==> src/rtl/multdiv_sched.sv <==
// -----------------------------------------------------------------------------
// multdiv_sched
//
// Sequences the shared multi-cycle multiply/divide unit for the pipelined core.
// A MULT or DIV from execute is latched, a one-cycle start pulse is sent to the
// unit, and the pipeline is stalled until the unit answers or a timeout fires.
// The outcome retires to writeback as a one-cycle wb_valid strobe.
//
// Ports:
//   clock, reset           clock (rising edge), async active-low reset
//   op_valid, is_mult,     instruction offered by execute; accepted only when
//   is_div                 exactly one of is_mult/is_div is set
//   operand_a, operand_b   rs/rt values, latched on accept
//   dest_reg               destination register, latched on accept
//   flush                  aborts an operation in ISSUE or WAIT
//   md_ready, md_result,   unit completion, result and exception flag
//   md_exception
//   md_ctrl_mult/div       one-cycle start pulses to the unit
//   md_data_a/b            latched operands, stable for the whole operation
//   stall                  combinational pipeline freeze
//   busy                   state is not IDLE
//   wb_valid, wb_data,     writeback strobe and held result fields
//   wb_reg, wb_exception
//   dbg_state              current FSM state (IDLE=0, ISSUE=1, WAIT=2, DONE=3)
//
// Handshake: execute offers an instruction by holding op_valid high; it is
// taken on the rising edge where op_valid & (is_mult ^ is_div) & ~flush is true
// in IDLE, and stall is high in that same cycle so execute does not advance
// past it. md_ready is a level qualifier on md_result/md_exception, sampled
// only in WAIT. wb_valid is a one-cycle strobe with no back-pressure.
// -----------------------------------------------------------------------------
module multdiv_sched #(
    parameter int MAX_CYCLES = 40,
    parameter int CNT_W      = 8
) (
    input  logic        clock,
    input  logic        reset,
    input  logic        op_valid,
    input  logic        is_mult,
    input  logic        is_div,
    input  logic [31:0] operand_a,
    input  logic [31:0] operand_b,
    input  logic [4:0]  dest_reg,
    input  logic        flush,
    input  logic        md_ready,
    input  logic [31:0] md_result,
    input  logic        md_exception,
    output logic        md_ctrl_mult,
    output logic        md_ctrl_div,
    output logic [31:0] md_data_a,
    output logic [31:0] md_data_b,
    output logic        stall,
    output logic        busy,
    output logic        wb_valid,
    output logic [31:0] wb_data,
    output logic [4:0]  wb_reg,
    output logic        wb_exception,
    output logic [1:0]  dbg_state
);

    typedef enum logic [1:0] {
        S_IDLE  = 2'd0,
        S_ISSUE = 2'd1,
        S_WAIT  = 2'd2,
        S_DONE  = 2'd3
    } state_t;

    localparam logic [CNT_W-1:0] CNT_LAST = CNT_W'(MAX_CYCLES - 1);

    state_t           state;
    logic [CNT_W-1:0] cnt;
    logic [4:0]       dest_q;
    logic             accept;

    // Setting both kind bits is malformed decode and is dropped, not guessed at.
    assign accept = op_valid & (is_mult ^ is_div) & ~flush;

    always_ff @(posedge clock or negedge reset) begin
        if (!reset) begin
            state        <= S_IDLE;
            cnt          <= '0;
            dest_q       <= '0;
            md_ctrl_mult <= 1'b0;
            md_ctrl_div  <= 1'b0;
            md_data_a    <= '0;
            md_data_b    <= '0;
            wb_valid     <= 1'b0;
            wb_data      <= '0;
            wb_reg       <= '0;
            wb_exception <= 1'b0;
        end else begin
            // Start pulses and the writeback strobe live for one cycle only.
            md_ctrl_mult <= 1'b0;
            md_ctrl_div  <= 1'b0;
            wb_valid     <= 1'b0;
            case (state)
                S_IDLE: begin
                    if (accept) begin
                        md_data_a    <= operand_a;
                        md_data_b    <= operand_b;
                        dest_q       <= dest_reg;
                        md_ctrl_mult <= is_mult;
                        md_ctrl_div  <= is_div;
                        cnt          <= '0;
                        state        <= S_ISSUE;
                    end
                end
                S_ISSUE: begin
                    // md_ready here belongs to an older operation; ignore it.
                    state <= flush ? S_IDLE : S_WAIT;
                end
                S_WAIT: begin
                    cnt <= cnt + 1'b1;
                    if (flush) begin
                        // Flush wins over a same-cycle md_ready.
                        state <= S_IDLE;
                    end else if (md_ready) begin
                        wb_data      <= md_result;
                        wb_exception <= md_exception;
                        wb_reg       <= dest_q;
                        wb_valid     <= 1'b1;
                        state        <= S_DONE;
                    end else if (cnt == CNT_LAST) begin
                        // Timeout retires as an exception with a zero result.
                        wb_data      <= '0;
                        wb_exception <= 1'b1;
                        wb_reg       <= dest_q;
                        wb_valid     <= 1'b1;
                        state        <= S_DONE;
                    end
                end
                S_DONE: begin
                    // Already committing, so flush is not examined here.
                    state <= S_IDLE;
                end
                default: state <= S_IDLE;
            endcase
        end
    end

    // stall drops in DONE so the instruction advances while its result retires.
    assign stall = ((state == S_IDLE) & accept) |
                   (state == S_ISSUE) |
                   ((state == S_WAIT) & ~flush);
    assign busy      = (state != S_IDLE);
    assign dbg_state = state;

endmodule

==> config.mk <==
export PLATFORM = ihp-sg13g2
export DESIGN_NAME = multdiv_sched
export DESIGN_NICKNAME = d
export VERILOG_FILES = /design/src/rtl/multdiv_sched.sv
export SDC_FILE = /design/constraint.sdc
export NUM_CORES = 1
export LEC_CHECK = 0
export ABC_AREA = 1
export BUFFER_PORTS_ARGS = -buffer_cell sg13g2_buf_2
export CORE_ASPECT_RATIO = 2
export CORE_MARGIN = 20
export CORE_UTILIZATION = 45
export DETAILED_ROUTE_END_ITERATION = 12
export GPL_ROUTABILITY_DRIVEN = 0
export PLACE_DENSITY = 0.75
export SLEW_MARGIN = 20
export SYNTH_ARGS = -nofsm -noshare
export SYNTH_HDL_FRONTEND = slang
export SYNTH_SLANG_ARGS = --single-unit
==> constraint.sdc <==
create_clock -name clock -period 3.1 [get_ports clock]
set_input_delay 0.775 -clock clock [delete_from_list [all_inputs] [get_ports clock]]
set_output_delay 0.775 -clock clock [all_outputs]
set_load 0.05 [all_outputs]
==> ihp-sg13g2_excerpts/config.mk <==
# From ihp-sg13g2/config.mk (excerpt)
# A value set with ?= is a default, which the design's own settings replace.
export DONT_USE_CELLS += \
sg13g2_lgcp_1 \
sg13g2_sighold \
sg13g2_slgcp_1 \
sg13g2_dfrbp_2
export CORE_MARGIN ?= 17.5
export PLACE_DENSITY ?= 0.65
export MIN_ROUTING_LAYER    ?= Metal2
export MAX_ROUTING_LAYER    ?= Metal5
==> ihp-sg13g2_excerpts/tech.lef <==
# From ihp-sg13g2/lef/sg13g2_tech.lef (excerpt)
LAYER Metal2
  TYPE ROUTING ;
  DIRECTION VERTICAL ;
  PITCH 0.48 ;
  WIDTH 0.20 ;
END Metal2
LAYER Metal3
  TYPE ROUTING ;
  DIRECTION HORIZONTAL ;
  PITCH 0.42 ;
  WIDTH 0.20 ;
END Metal3
LAYER Metal4
  TYPE ROUTING ;
  DIRECTION VERTICAL ;
  PITCH 0.48 ;
  WIDTH 0.20 ;
END Metal4
LAYER Metal5
  TYPE ROUTING ;
  DIRECTION HORIZONTAL ;
  PITCH 0.42 ;
  WIDTH 0.20 ;
END Metal5
# From ihp-sg13g2/lef/sg13g2_stdcell.lef (excerpt)
SITE CoreSite
  CLASS CORE ;
  SIZE 0.48 BY 3.78 ;
END CoreSite
==> ihp-sg13g2_excerpts/setRC.tcl <==
# From ihp-sg13g2/setRC.tcl (excerpt)
# Resistance in kohm and capacitance in pF, per um of wire. Final timing uses extracted values instead.
set_layer_rc -layer Metal2 -resistance 2.53519E-03 -capacitance 1.69121E-04
set_layer_rc -layer Metal3 -resistance 1.54329E-03 -capacitance 1.82832E-04
set_layer_rc -layer Metal4 -resistance 6.31424E-04 -capacitance 1.66454E-04
set_layer_rc -layer Metal5 -resistance 6.84051E-04 -capacitance 8.57431E-05
set_wire_rc -signal -resistance 2.07259E-03 -capacitance 1.73072E-04
set_wire_rc -clock -resistance 2.48603E-03 -capacitance 1.44812E-04
==> ihp-sg13g2_excerpts/cells.lib <==
/* An excerpt, not the whole library; the values are those that the flow read. It holds, for a
   selection of cell families, the type with the most instances after synthesis (run 1). It also
   covers part of the worst setup path after synthesis (run 1). Some of that path's arcs have their
   delay table, with only the index points near the path's slews and loads. Everything else is left
   out. */
/* ihp-sg13g2/lib/sg13g2_stdcell_typ_1p20V_25C.lib */
library (sg13g2_stdcell_typ_1p20V_25C) {
  delay_model : table_lookup;
  capacitive_load_unit (1,pf);
  leakage_power_unit : "1pW";
  time_unit : "1ns";
  voltage_unit : "1V";
  nom_temperature : 25;
  nom_voltage : 1.2;
  operating_conditions (sg13g2_stdcell_typ_1p20V_25C) {
    process : 1;
    temperature : 25;
    voltage : 1.2;
  }
  lu_table_template (TIMING_DELAY_7x7ds1) {
    variable_1 : input_net_transition;
    variable_2 : total_output_net_capacitance;
  }
  cell (sg13g2_buf_2) {
    area : 9.072;
    pin (X) {
      direction : "output";
      function : "A";
      timing () {
        related_pin : "A";
        timing_sense : positive_unate;
        timing_type : combinational;
        cell_rise (TIMING_DELAY_7x7ds1) {
          index_1 ("0.0186, 0.0966");
          index_2 ("0.001, 0.0468, 0.078");
          values ( \
            "0.0560683, 0.126202, 0.169967", \
            "0.0935084, 0.164723, 0.20844" \
          );
        }
      }
    }
    pin (A) {
      direction : "input";
      capacitance : 0.00261926;
    }
  }
  cell (sg13g2_buf_4) {
    area : 14.5152;
    pin (X) {
      direction : "output";
      function : "A";
      timing () {
        related_pin : "A";
        timing_sense : positive_unate;
        timing_type : combinational;
        cell_rise (TIMING_DELAY_7x7ds1) {
          index_1 ("0.0186, 0.0966");
          index_2 ("0.001, 0.0936");
          values ( \
            "0.0708627, 0.146472", \
            "0.112562, 0.189354" \
          );
        }
      }
    }
    pin (A) {
      direction : "input";
      capacitance : 0.00370215;
    }
  }
  cell (sg13g2_dfrbpq_1) {
    area : 48.9888;
    cell_leakage_power : 510.516;
    pin (Q) {
      direction : "output";
      function : "IQ";
    }
    pin (CLK) {
      direction : "input";
      capacitance : 0.00276968;
    }
    pin (D) {
      direction : "input";
      capacitance : 0.00141962;
    }
    pin (RESET_B) {
      direction : "input";
      capacitance : 0.00508666;
    }
    ff (IQ,IQN) {
      clear : "RESET_B'";
      clocked_on : "CLK";
      next_state : "D";
    }
  }
  cell (sg13g2_inv_1) {
    area : 5.4432;
    cell_leakage_power : 63.0032;
    pin (Y) {
      direction : "output";
      function : "!(A)";
    }
    pin (A) {
      direction : "input";
      capacitance : 0.00286745;
    }
  }
  cell (sg13g2_mux2_1) {
    area : 18.144;
    cell_leakage_power : 246.339;
    pin (X) {
      direction : "output";
      function : "(!S*A0)+(S*A1)";
    }
    pin (A0) {
      direction : "input";
      capacitance : 0.00278055;
    }
    pin (A1) {
      direction : "input";
      capacitance : 0.00288461;
    }
    pin (S) {
      direction : "input";
      capacitance : 0.00505031;
    }
  }
  cell (sg13g2_nand2_1) {
    area : 7.2576;
    cell_leakage_power : 81.2456;
    pin (Y) {
      direction : "output";
      function : "!(A*B)";
    }
    pin (A) {
      direction : "input";
      capacitance : 0.00288593;
    }
    pin (B) {
      direction : "input";
      capacitance : 0.00297812;
    }
  }
  cell (sg13g2_nand3_1) {
    area : 9.072;
    pin (Y) {
      direction : "output";
      function : "!(A*B*C)";
      timing () {
        related_pin : "A";
        timing_sense : negative_unate;
        timing_type : combinational;
        cell_fall (TIMING_DELAY_7x7ds1) {
          index_1 ("0.0186, 0.0966, 0.174");
          index_2 ("0.0234, 0.039, 0.0648");
          values ( \
            "0.180243, 0.273306, 0.426913", \
            "0.217081, 0.310674, 0.464647", \
            "0.252329, 0.347774, 0.502035" \
          );
        }
      }
    }
    pin (A) {
      direction : "input";
      capacitance : 0.00287977;
    }
    pin (B) {
      direction : "input";
      capacitance : 0.00300949;
    }
    pin (C) {
      direction : "input";
      capacitance : 0.00297917;
    }
  }
  cell (sg13g2_nor2_1) {
    area : 7.2576;
    pin (Y) {
      direction : "output";
      function : "!(A+B)";
      timing () {
        related_pin : "B";
        timing_sense : negative_unate;
        timing_type : combinational;
        cell_fall (TIMING_DELAY_7x7ds1) {
          index_1 ("0.0186, 0.0966, 0.174");
          index_2 ("0.001, 0.0234");
          values ( \
            "0.0219387, 0.0737406", \
            "0.0431965, 0.119781", \
            "0.0545436, 0.154157" \
          );
        }
      }
    }
    pin (A) {
      direction : "input";
      capacitance : 0.00304068;
    }
    pin (B) {
      direction : "input";
      capacitance : 0.00291906;
    }
  }
}
---- The excerpt's cells in the synthesized netlist (run 1) ----
cells by type
  cell              number  area (sq um)
  dfrbpq_1          120     5878.7
  nand2_1           120     870.9
  mux2_1            69      1251.9
  nand3_1           14      127.0
  inv_1             14      76.2
  nor2_1            10      72.6
  buf_2             5       45.4
  buf_4             3       43.5
  other types (11)  33      342.9
  all cells         388     8709.1

---- Cell delays on the worst setup path before layout (run 1) ----
No wires, ideal clock.
launch
  path type ............................... input to output
  input arrival ........................... 0.7750 ns
arc by arc
  cell     pins    edge in and out  slew at the input (ns)  load capacitance (pF)  cell delay (ns)  output arrival (ns)
  nor2_1   A to Y  fall to rise     0.0000                  0.0030                 0.0478           0.8228
  nor2_1   B to Y  rise to fall     0.0412                  0.0057                 0.0404           0.8632
  nand3_1  A to Y  fall to rise     0.0293                  0.0023                 0.0327           0.8959
  buf_1    A to X  rise to rise     0.0397                  0.0084                 0.0806           0.9765
  buf_4    A to X  rise to rise     0.0450                  0.0346                 0.1126           1.0891
  buf_2    A to X  rise to rise     0.0518                  0.0428                 0.1365           1.2255
  nand3_1  A to Y  rise to fall     0.0966                  0.0500                 0.3763           1.6018
at the end point
  arrival ................................. 1.6018 ns
  required time ........................... 2.3250 ns
  slack ................................... 0.7232 ns

==> metrics.csv, run 1 <==
stage,metric,value,unit
critical_path,critPathRequiredTime,2320,ps
critical_path,start_kind,input port,
placed_design,port_buffers,217,
final_layout,stdcell_count,685,
critical_path,cpMostUsedCell,buf_2,
global_routing,antenna_found_initial,0,
final_layout,syn2layout_area_growth,41.4,%
sta,min_period,2120,ps
global_routing,grt_remaining_overflow,0,
global_routing,grt_max_degree,17,
global_routing,grt_first_pass_wirelength,29800,um
clock_tree,clock_sinks,120,
detailed_routing,dr.pass1.iters,5,
synth,synth.distinct_cells,19,
sta,hold_viol,0,
sta,rsz0062_at_grt,false,
floorplanning,die_w,138,um
final_layout,final_common_cell,buf_2,
pwr,switching_share,28.3,%
synth,yosys.area.top_type,dfrbpq_1,
placed_design,hpwlAfterDp,16100,um
critical_path,crit_fanout,8,
final_layout,diodes,0,
clock_tree,cts_tree,done,
floorplanning,die_height,237,um
sta,skew,16.1,ps
floorplanning,ios,218,
detailed_routing,vias,3752,
synth,seq_area_frac_synth,67.5,%
floorplanning,dieArea,32800,um^2
global_routing,grt_pass1_vias,4027,
sta,fin_tns_setup,0,ps
outcome,violations,fanout limit,
critical_path,worstSetupEndpointType,primary output,
critical_path,slowest_stage,nor2_2,
synth,synth_nets,497,
synth,yosys_warnings,1,
floorplanning,initial_core_util,46.1,%
pwr,power_density,548,nW/um^2
floorplanning,n_tap_cell,0,
pwr,power.ir.vdd_worst,0.00747,V
pwr,p_sw,1910,uW
sta,slew_violations,0,
placed_design,placedCellCount,628,
synth,synth.avg_cell_area,22.4,um^2
clock_tree,cts.hold.buffers_added,0,
outcome,status,finished with violations,
detailed_routing,wl_per_cell,29.5,um
detailed_routing,vias_per_cell,5.48,
clock_tree,htreeDepth,5,
critical_path,worst_ep_arrival_time,1340,ps
sta,max_freq,473,MHz
floorplanning,coreArea,18900,um^2
clock_tree,cts-root-buf,buf_8,
pwr,seq_power_share,44.1,%
critical_path,path_cells,buf_2 > nor2_2 > inv_1 > nand3_1 > buf_2,
final_layout,nNetsFinal,788,
global_routing,grt_usage,8.41,%
detailed_routing,ant_nets,0,
critical_path,path_delay_family,buffers and inverters,
critical_path,crit_type,in2out,
sta,drv_fanout,1,
synth,netlist.area_leader.share,67.5,%
final_layout,reg_top3,"md_data_a (32), md_data_b (32), wb_data (32)",
detailed_routing,dr.first_iter.drc_count,175,
clock_tree,cts_resized,0,
final_layout,final_cell_mix,"buf_2 (217), nand2_1 (120), dfrbpq_1 (120)",
critical_path,critPathBufInv,3,
final_layout,drive_gt1_share,39.9,%
clock_tree,clockBufferDepth,3,
sta,relSlewSlack,88.7,%
sta,min_period_over_period,68.2,%
detailed_routing,drt_wl_total,20200,um
synth,synthTopCellsByArea,"dfrbpq_1 (68%), mux2_1 (14%), nand2_1 (10%)",
pwr,p_int,4840,uW
pwr,p_leak,0.528,uW
critical_path,slowest_delay,160,ps
floorplanning,num_rows,51,
clock_tree,clkTransAtPathRegs,20,ps
pwr,p_comb_share,24.2,%
sta,worst_pin_slew,283,ps
detailed_routing,drc,0,
pwr,pwr-share-clk,31.6,%
pwr,finalPower,6750,uW
synth,synthCells,388,
synth,ys_seq_elements,120,
synth,syn_area,8710,um^2
clock_tree,cts_buffers,49,
clock_tree,clkLatencyLatePin,370,ps
run,drv_cap,0,
clock_tree,cts_setup_buffers,0,
sta,finalSetupViolCount,0,
worst_hold_path,hold_class,reg2reg,
==> worst reg2reg max path, delay by kind of cell, from the launching register on <==
family | cells | stage delay [ps]
buffers and inverters | 5 | 580
DFF | 1 | 210
and+or+nand+nor | 5 | 610
==> synthesized netlist by cell type, drive strengths merged <==
cell type / instances
dfrbpq: 120
nor2: 12
a21oi: 10
inv: 17
nor3: 3
buf: 16
nand2: 121
nand2b: 2
mux2: 69
o21ai: 4
nand3: 14
==> routing by layer <==
metal / share of wire, % / track usage, % / wire length, um / vias up
Metal2: 54 / 21.7 / 10900 / 1721
Metal3: 45 / 13.0 / 9060 / 64
Metal1: - / - / - / 1965
Metal4: 1.5 / 0.130 / 302 / 2
Metal5: 0.020 / 0 / 4 / -
==> cells by family (layout without fill, tap and decap cells) <==
group / count (synthesis) / in the layout / synth area share, %
flops: 120 / 120 / 67.5
buf+inv: 33 / 330 / 3.42
compound gates: 14 / 14 / 1.46
simple gates: 152 / 152 / 13.2
mux: 69 / 69 / 14.4
==> area by class of cell <==
| class | count | area, um^2 |
|---|---|---|
| fillers | 855 | 6560 |
| inverters | 17 | 102 |
| clock inverters | 8 | 43.5 |
| flip-flops and latches | 120 | 5880 |
| multi-input cells | 235 | 2530 |
| clock buffers | 49 | 1500 |
| repair buffers | 256 | 2250 |
==> metrics by stage <==
stage                     setup slack [ps]  cell area, um^2  hold slack, ps  utilization [%]
after floorplan                        723             8710             264                -
after global placement                1030            10800             275             57.0
after detailed placement               974            10800             280             57.0
after CTS                              981            12300             287             65.2
after global routing                   879            12300             302             65.2
final                                  985            12300             282             65.2
==> power groups by stage <==
stage	clock network, uW	logic (uW)	registers [uW]
floorplan	0	306	3750
global placement	0	1630	2980
detailed placement	0	1650	2990
CTS	2150	1650	2980
global route	2230	1720	3020
finish	2130	1630	2980
==> final timing paths <==
| check | startpoint | to | slack [ps] | cells past startpoint |
|---|---|---|---|---|
| max | flush | stall | 980 | 5 |
| max in group asynchronous | reset | md_data_b[21] | 1730 | 4 |
| min | wb_data[19] | wb_data[19] | 280 | 2 |
| min in group asynchronous | reset | cnt[0] | 650 | 1 |
| min reg2reg | wb_data[19] | wb_data[19] | 280 | 2 |
| max reg2reg | dbg_state[1] | wb_data[17] | 1590 | 10 |
(Power assumes the default switching activity.)
==> run 2: changes to the inputs <==
ABC_AREA = 0   (was 1)
CORE_UTILIZATION = 44   (was 45)
PLACE_DENSITY = 0.77   (was 0.75)
clock period = 1.8 ns   (was 3.1 ns; I/O delays follow)
==> run 2 against run 1 <==
Wire length increased by 3.3%. Non-clock buffer count increased by 13. Synthesized cell count decreased by 4.1%. First-iteration DRC count increased by 8.6%. Synthesized area increased by 0.40%. The flow still finishes with violations (fanout limit). Power increased by 71%. Critical path depth unchanged. Global-route usage increased by 0.16 points. Critical endpoint unchanged. Clock power increased by 72%. Clock-buffer cell count unchanged. Clock skew decreased by 10 ps. Worst hold slack got worse by 33 ps.
==> metrics.csv, run 2 <==
stage,metric,value,unit
critical_path,critPathRequiredTime,1350,ps
pwr,pwr-share-clk,31.7,%
sta,drv_fanout,1,
detailed_routing,wl_metal2,11100,um
sta,skew,5.89,ps
detailed_routing,vias_per_cell,5.44,
synth,synthCells,372,
detailed_routing,dr.pass1.iters,4,
pwr,p_leak,0.559,uW
pwr,finalPower,11500,uW
sta,min_period_over_period,88.2,%
clock_tree,clkLatencyLatePin,360,ps
floorplanning,initial_core_util,44.8,%
clock_tree,cts_buffers,49,
critical_path,slowest_stage,xor2_1,
global_routing,grt_usage,8.57,%
sta,slew_violations,0,
synth,seq_area_frac_synth,67.2,%
clock_tree,cts-root-buf,buf_8,
synth,ys_seq_elements,120,
sta,rsz0062_at_grt,false,
placed_design,port_buffers,217,
floorplanning,die_height,239,um
final_layout,diodes,0,
floorplanning,num_rows,52,
detailed_routing,wl_metal4,384,um
global_routing,grt_max_degree,17,
run,drv_cap,0,
sta,finalSetupViolCount,0,
detailed_routing,ant_nets,0,
synth,synthFlopType,dfrbpq_1,
placed_design,place_area,10900,um^2
detailed_routing,vias,3705,
clock_tree,cts_tree,done,
floorplanning,coreArea,19500,um^2
synth,synth.distinct_cells,27,
pwr,p_comb_share,24.2,%
synth,synth_nets,481,
synth,netlist.area_leader.share,67.2,%
synth,yosys.area.top_type,dfrbpq_1,
pwr,power_density,925,nW/um^2
pwr,switching_share,28.0,%
clock_tree,htreeDepth,5,
synth,netlist_top_cells_count,"dfrbpq_1 (120), mux2_1 (74), inv_1 (42), o21ai_1 (41), nand2_1 (35)",
global_routing,grt_remaining_overflow,0,
global_routing,grt_pass1_vias,4107,
floorplanning,die_w,140,um
pwr,p_int,8290,uW
final_layout,postLayoutCellArea,12500,um^2
detailed_routing,drc,0,
sta,worst_pin_slew,250,ps
final_layout,reg_top3,"md_data_a (32), md_data_b (32), wb_data (32)",
critical_path,cpMostUsedCell,buf_2,
clock_tree,clockBufferDepth,3,
pwr,power.ir.vdd_worst,0.00865,V
final_layout,nNetsFinal,784,
detailed_routing,wl_metal3,9370,um
placed_design,hpwlAfterDp,16700,um
clock_tree,cts_resized,0,
floorplanning,ios,218,
global_routing,antenna_found_initial,0,
outcome,status,finished with violations,
sta,fin_tns_setup,0,ps
sta,relSlewSlack,90.0,%
sta,max_freq,630,MHz
outcome,violations,fanout limit,
clock_tree,clock_sinks,120,
pwr,p_sw,3230,uW
synth,synth.avg_cell_area,23.5,um^2
detailed_routing,dr.first_iter.drc_count,190,
global_routing,grt_first_pass_wirelength,31100,um
synth,synth_most_common_cell,dfrbpq_1,
clock_tree,cts_setup_buffers,0,
clock_tree,clkTransAtPathRegs,20,ps
critical_path,crit_type,in2out,
final_layout,final_common_cell,buf_2,
clock_tree,cts.hold.buffers_added,0,
critical_path,worst_ep_arrival_time,1140,ps
sta,hold_viol,0,
floorplanning,dieArea,33400,um^2
critical_path,crit_fanout,3,
critical_path,start_kind,input port,
final_layout,syn2layout_area_growth,42.5,%
floorplanning,n_tap_cell,0,
final_layout,drive_gt1_share,41.0,%
pwr,seq_power_share,44.1,%
critical_path,worstSetupEndpointType,primary output,
critical_path,path_cells,buf_2 > xor2_1 > a21oi_1 > o21ai_1 > buf_2,
detailed_routing,wl_per_cell,30.7,um
worst_hold_path,hold_class,in2reg,
synth,syn_area,8740,um^2
sta,min_period,1590,ps
critical_path,slowest_delay,210,ps
synth,yosys_warnings,1,
final_layout,final_cell_mix,"buf_2 (221), dfrbpq_1 (120), mux2_1 (74)",
detailed_routing,drt_wl_total,20900,um
synth,synthTopCellsByArea,"dfrbpq_1 (67%), mux2_1 (15%), o21ai_1 (4.3%)",
run 2: cell types whose count changed after synthesis, sizes merged, moves of 3 or more:
cell,delta
mux2,+5
nand3,-3
nor2,-7
a22oi,+3
nand2,-86
o21ai,+37
a21oi,-6
inv,+25
run 2: final cells by class:
type                    instances  area [um^2]
clock buffers                  49         1500
clock inverters                 8         43.5
fillers                       907         7070
inverters                      42          229
multi-input cells             193         2400
flip-flops and latches        120         5880
repair buffers                269         2400
run 2: worst paths after layout:
kind / start / endpoint / slack (ps) / depth (start not counted)
setup / recovery: is_mult / stall / 210 / 5
hold / removal: md_result[20] / wb_data[20] / 250 / 3
setup reg to reg: cnt[0] / wb_data[8] / 380 / 6
hold reg to reg: wb_data[20] / wb_data[20] / 290 / 2
max in group asynchronous: reset / wb_reg[2] / 880 / 3
min in group asynchronous: reset / md_data_a[19] / 340 / 1
run 2: power by group through the flow:
stage                     clock (uW)  combinational [uW]  sequential [uW]
after CTS                       3690                2810             5090
after detailed placement           0                2810             5100
after global placement             0                2770             5080
after global routing            3850                2930             5150
final                           3660                2780             5080
after floorplan                    0                 540             6370
run 2: stage by stage:
step,instances,utilization [%],setup slack [ps],hold WS [ps]
finish,681,63.8,212,249
global route,681,63.8,154,200
CTS,681,63.8,198,228
detailed placement,624,55.9,190,290
global placement,624,55.9,247,288
floorplan,372,-,281,270
run 2: worst max-delay path, delay by kind of cell:
family / cells / cell delay (ps)
buf+inv: 2 / 230
xor+xnor: 1 / 210
compound gates: 2 / 240
run 2: kinds of logic after synthesis:
logic type,count (synthesis),share of synthesized area (%)
xor gates and xnor gates,1,0.166
DFF,120,67.2
and+or+nand+nor,69,6.70
AOI/OAI and AO/OA,49,5.27
muxes,74,15.4
buffers and inverters,59,5.27
run 2: routing by layer:
metal	share of wire (%)	up-vias	GRT usage (%)
Metal1	-	1964	-
Metal2	53	1674	22.1
Metal3	45	67	13.2
Metal4	1.8	0	0.0415
Metal5	0	-	0
==> run 3: changes to the inputs <==
ABC_AREA = 1   (was 0)
CORE_UTILIZATION = 45   (was 44)
CTS_BUF_LIST = sg13g2_buf_8   (was default)
PLACE_DENSITY = 0.78   (was 0.77)
==> run 3 against run 2 <==
The flow still finishes with violations (fanout limit). Global-route usage fell by 0.12 points. Sequential cell count did not move. Clock-buffer cell count did not move. Cell area fell by 3.3%. Sequential power rose by 1%. Clock power fell by 21%. First-iteration DRC count fell by 26%. Wire length fell by 3.3%. Critical path depth rose by 2. Power fell by 5.8%. Critical endpoint unchanged. Highest routed layer unchanged.
==> metrics.csv, run 3 (synthesis gave the netlist of run 1 again) <==
stage,metric,value,unit
detailed_routing,ant_nets,0,
pwr,pwr-share-clk,26.6,%
critical_path,slowest_stage,dfrbpq_1,
detailed_routing,drt_wl_total,20200,um
sta,min_period,1560,ps
pwr,p_int,7690,uW
floorplanning,die_height,237,um
floorplanning,coreArea,18900,um^2
pwr,p_leak,0.529,uW
global_routing,grt_remaining_overflow,0,
critical_path,path_cells,inv_4 > nor2_2 > inv_2 > nor2_2 > inv_1 > nand3_1 > buf_2,
global_routing,grt_pass1_vias,3990,
pwr,p_comb_share,26.0,%
floorplanning,n_tap_cell,0,
worst_hold_path,hp-start,wb_data[14],
pwr,switching_share,29.2,%
clock_tree,cts_resized,0,
sta,finalSetupViolCount,0,
final_layout,postLayoutCellArea,12100,um^2
global_routing,grt_usage,8.45,%
critical_path,critPathBufInv,4,
detailed_routing,dr.first_iter.drc_count,140,
final_layout,diodes,0,
detailed_routing,drc,0,
floorplanning,ios,218,
clock_tree,clock_sinks,120,
placed_design,hpwlAfterDp,16200,um
pwr,p_sw,3170,uW
final_layout,reg_top3,"md_data_a (32), md_data_b (32), wb_data (32)",
critical_path,crit_start,dbg_state[1],
clock_tree,cts_tree,done,
sta,fin_tns_setup,0,ps
pwr,seq_power_share,47.3,%
critical_path,r2r-start,dbg_state[1],
sta,drv_fanout,1,
detailed_routing,vias,3724,
critical_path,critPathRequiredTime,1350,ps
placed_design,port_buffers,217,
worst_hold_path,hold_class,reg2reg,
critical_path,crit_fanout,8,
critical_path,worstSetupEndpointType,primary output,
detailed_routing,vias_per_cell,5.37,
detailed_routing,wl_per_cell,29.1,um
sta,min_period_over_period,86.7,%
critical_path,start_kind,flop,
final_layout,drive_gt1_share,40.8,%
outcome,violations,fanout limit,
final_layout,nFillCells,903,
sta,hold_viol,0,
critical_path,path_delay_family,buffers and inverters,
pwr,power.ir.vdd_worst,0.00923,V
outcome,status,finished with violations,
global_routing,grt_first_pass_wirelength,30100,um
sta,rsz0062_at_grt,false,
critical_path,cpMostUsedCell,nor2_2,
floorplanning,dieArea,32800,um^2
floorplanning,num_rows,51,
critical_path,slowest_delay,220,ps
detailed_routing,dr.pass1.iters,4,
run,drv_cap,0,
critical_path,crit_type,reg2out,
sta,max_freq,640,MHz
global_routing,antenna_found_initial,0,
clock_tree,clockBufferDepth,3,
sta,relSlewSlack,89.3,%
final_layout,syn2layout_area_growth,38.4,%
clock_tree,clkLatencyLatePin,290,ps
clock_tree,cts_buffers,49,
sta,slew_violations,0,
final_layout,final_cell_mix,"buf_2 (225), nand2_1 (120), dfrbpq_1 (120)",
clock_tree,cts-root-buf,buf_8,
sta,skew,8.59,ps
floorplanning,die_w,138,um
clock_tree,htreeDepth,5,
pwr,power_density,901,nW/um^2
sta,worst_pin_slew,268,ps
critical_path,worst_ep_arrival_time,1110,ps
floorplanning,initial_core_util,46.1,%
final_layout,final_common_cell,buf_2,
final_layout,nNetsFinal,796,
placed_design,place_area,10800,um^2
clock_tree,clkTransAtPathRegs,20,ps
global_routing,grt_max_degree,17,
-- run 3: changes by cell type in the layout (fill, tap and decap cells not counted), sizes merged, moves of 3 or more --
cell,change
nand2,+86
o21ai,-37
inv,-25
nor2,+7
a21oi,+6
buf,-5
mux2,-5
a22oi,-3
nand3,+3
-- run 3: worst reg2reg max path: stages (launching register included) --
cell      delay, ps
dfrbpq_1        220
inv_4            50
nor2_2          150
inv_2            70
nor2_2           70
buf_1           190
nand2_1         130
inv_2            50
buf_2           130
buf_1           190
nand2_1          90
nand2_1          50
-- run 3: what timing repair did --
| action | 4_1_cts | 5_1_grt |
|---|---|---|
| setup endpoints to repair | 0 | 1 |
| endpoints found under the hold margin | 0 | 0 |
| hold buffers | 0 | 0 |
| setup buffers | 0 | 1 |
-- run 3: through the flow --
stage	utilization (%)	total power (uW)	setup slack, ps	hold slack (ps)	cells
finish	63.8	10900	239	286	693
global route	63.8	11300	129	269	693
CTS	63.8	10900	16.4	273	692
detailed placement	57.4	8000	214	278	635
global placement	57.4	7940	256	276	635
floorplan	-	6990	73.1	264	388
-- run 3: power by group through the flow --
stage          registers [uW]  logic [uW]  clock network [uW]
2_1_floorplan            6460         527                   0
3_3_place_gp             5140        2800                   0
3_5_place_dp             5160        2850                   0
4_1_cts                  5150        2850                2920
5_1_grt                  5210        2980                3070
6_report                 5140        2830                2890
-- run 3: layer usage --
metal   part of all wire (%)  wire length [um]  track usage (%)  vias up
Metal5                     0                 0                0        -
Metal3                    44              8920             13.0       49
Metal1                     -                 -                -     1982
Metal2                    55             11100             22.0     1693
Metal4                   1.0               207                0        0
-- run 3: cell type report --
| type | instances | area, um^2 | area share (%) |
|---|---|---|---|
| Sequential cell | 120 | 5880 | 48.8 |
| Multi-Input combinational cell | 235 | 2530 | 21.0 |
| Inverter | 17 | 102 | 0.843 |
| Clock buffer | 49 | 1160 | 9.59 |
| Timing Repair Buffer | 264 | 2340 | 19.4 |
| Clock inverter | 8 | 43.5 | 0.361 |
-- run 3: final timing paths --
kind,endpoint,slack [ps],cells past startpoint
max,stall,240,7
min,wb_data[14],290,2
max reg2reg,wb_data[18],290,11
min reg2reg,wb_data[14],290,2
max in group asynchronous,wb_data[30],890,4
min in group asynchronous,wb_data[8],410,1
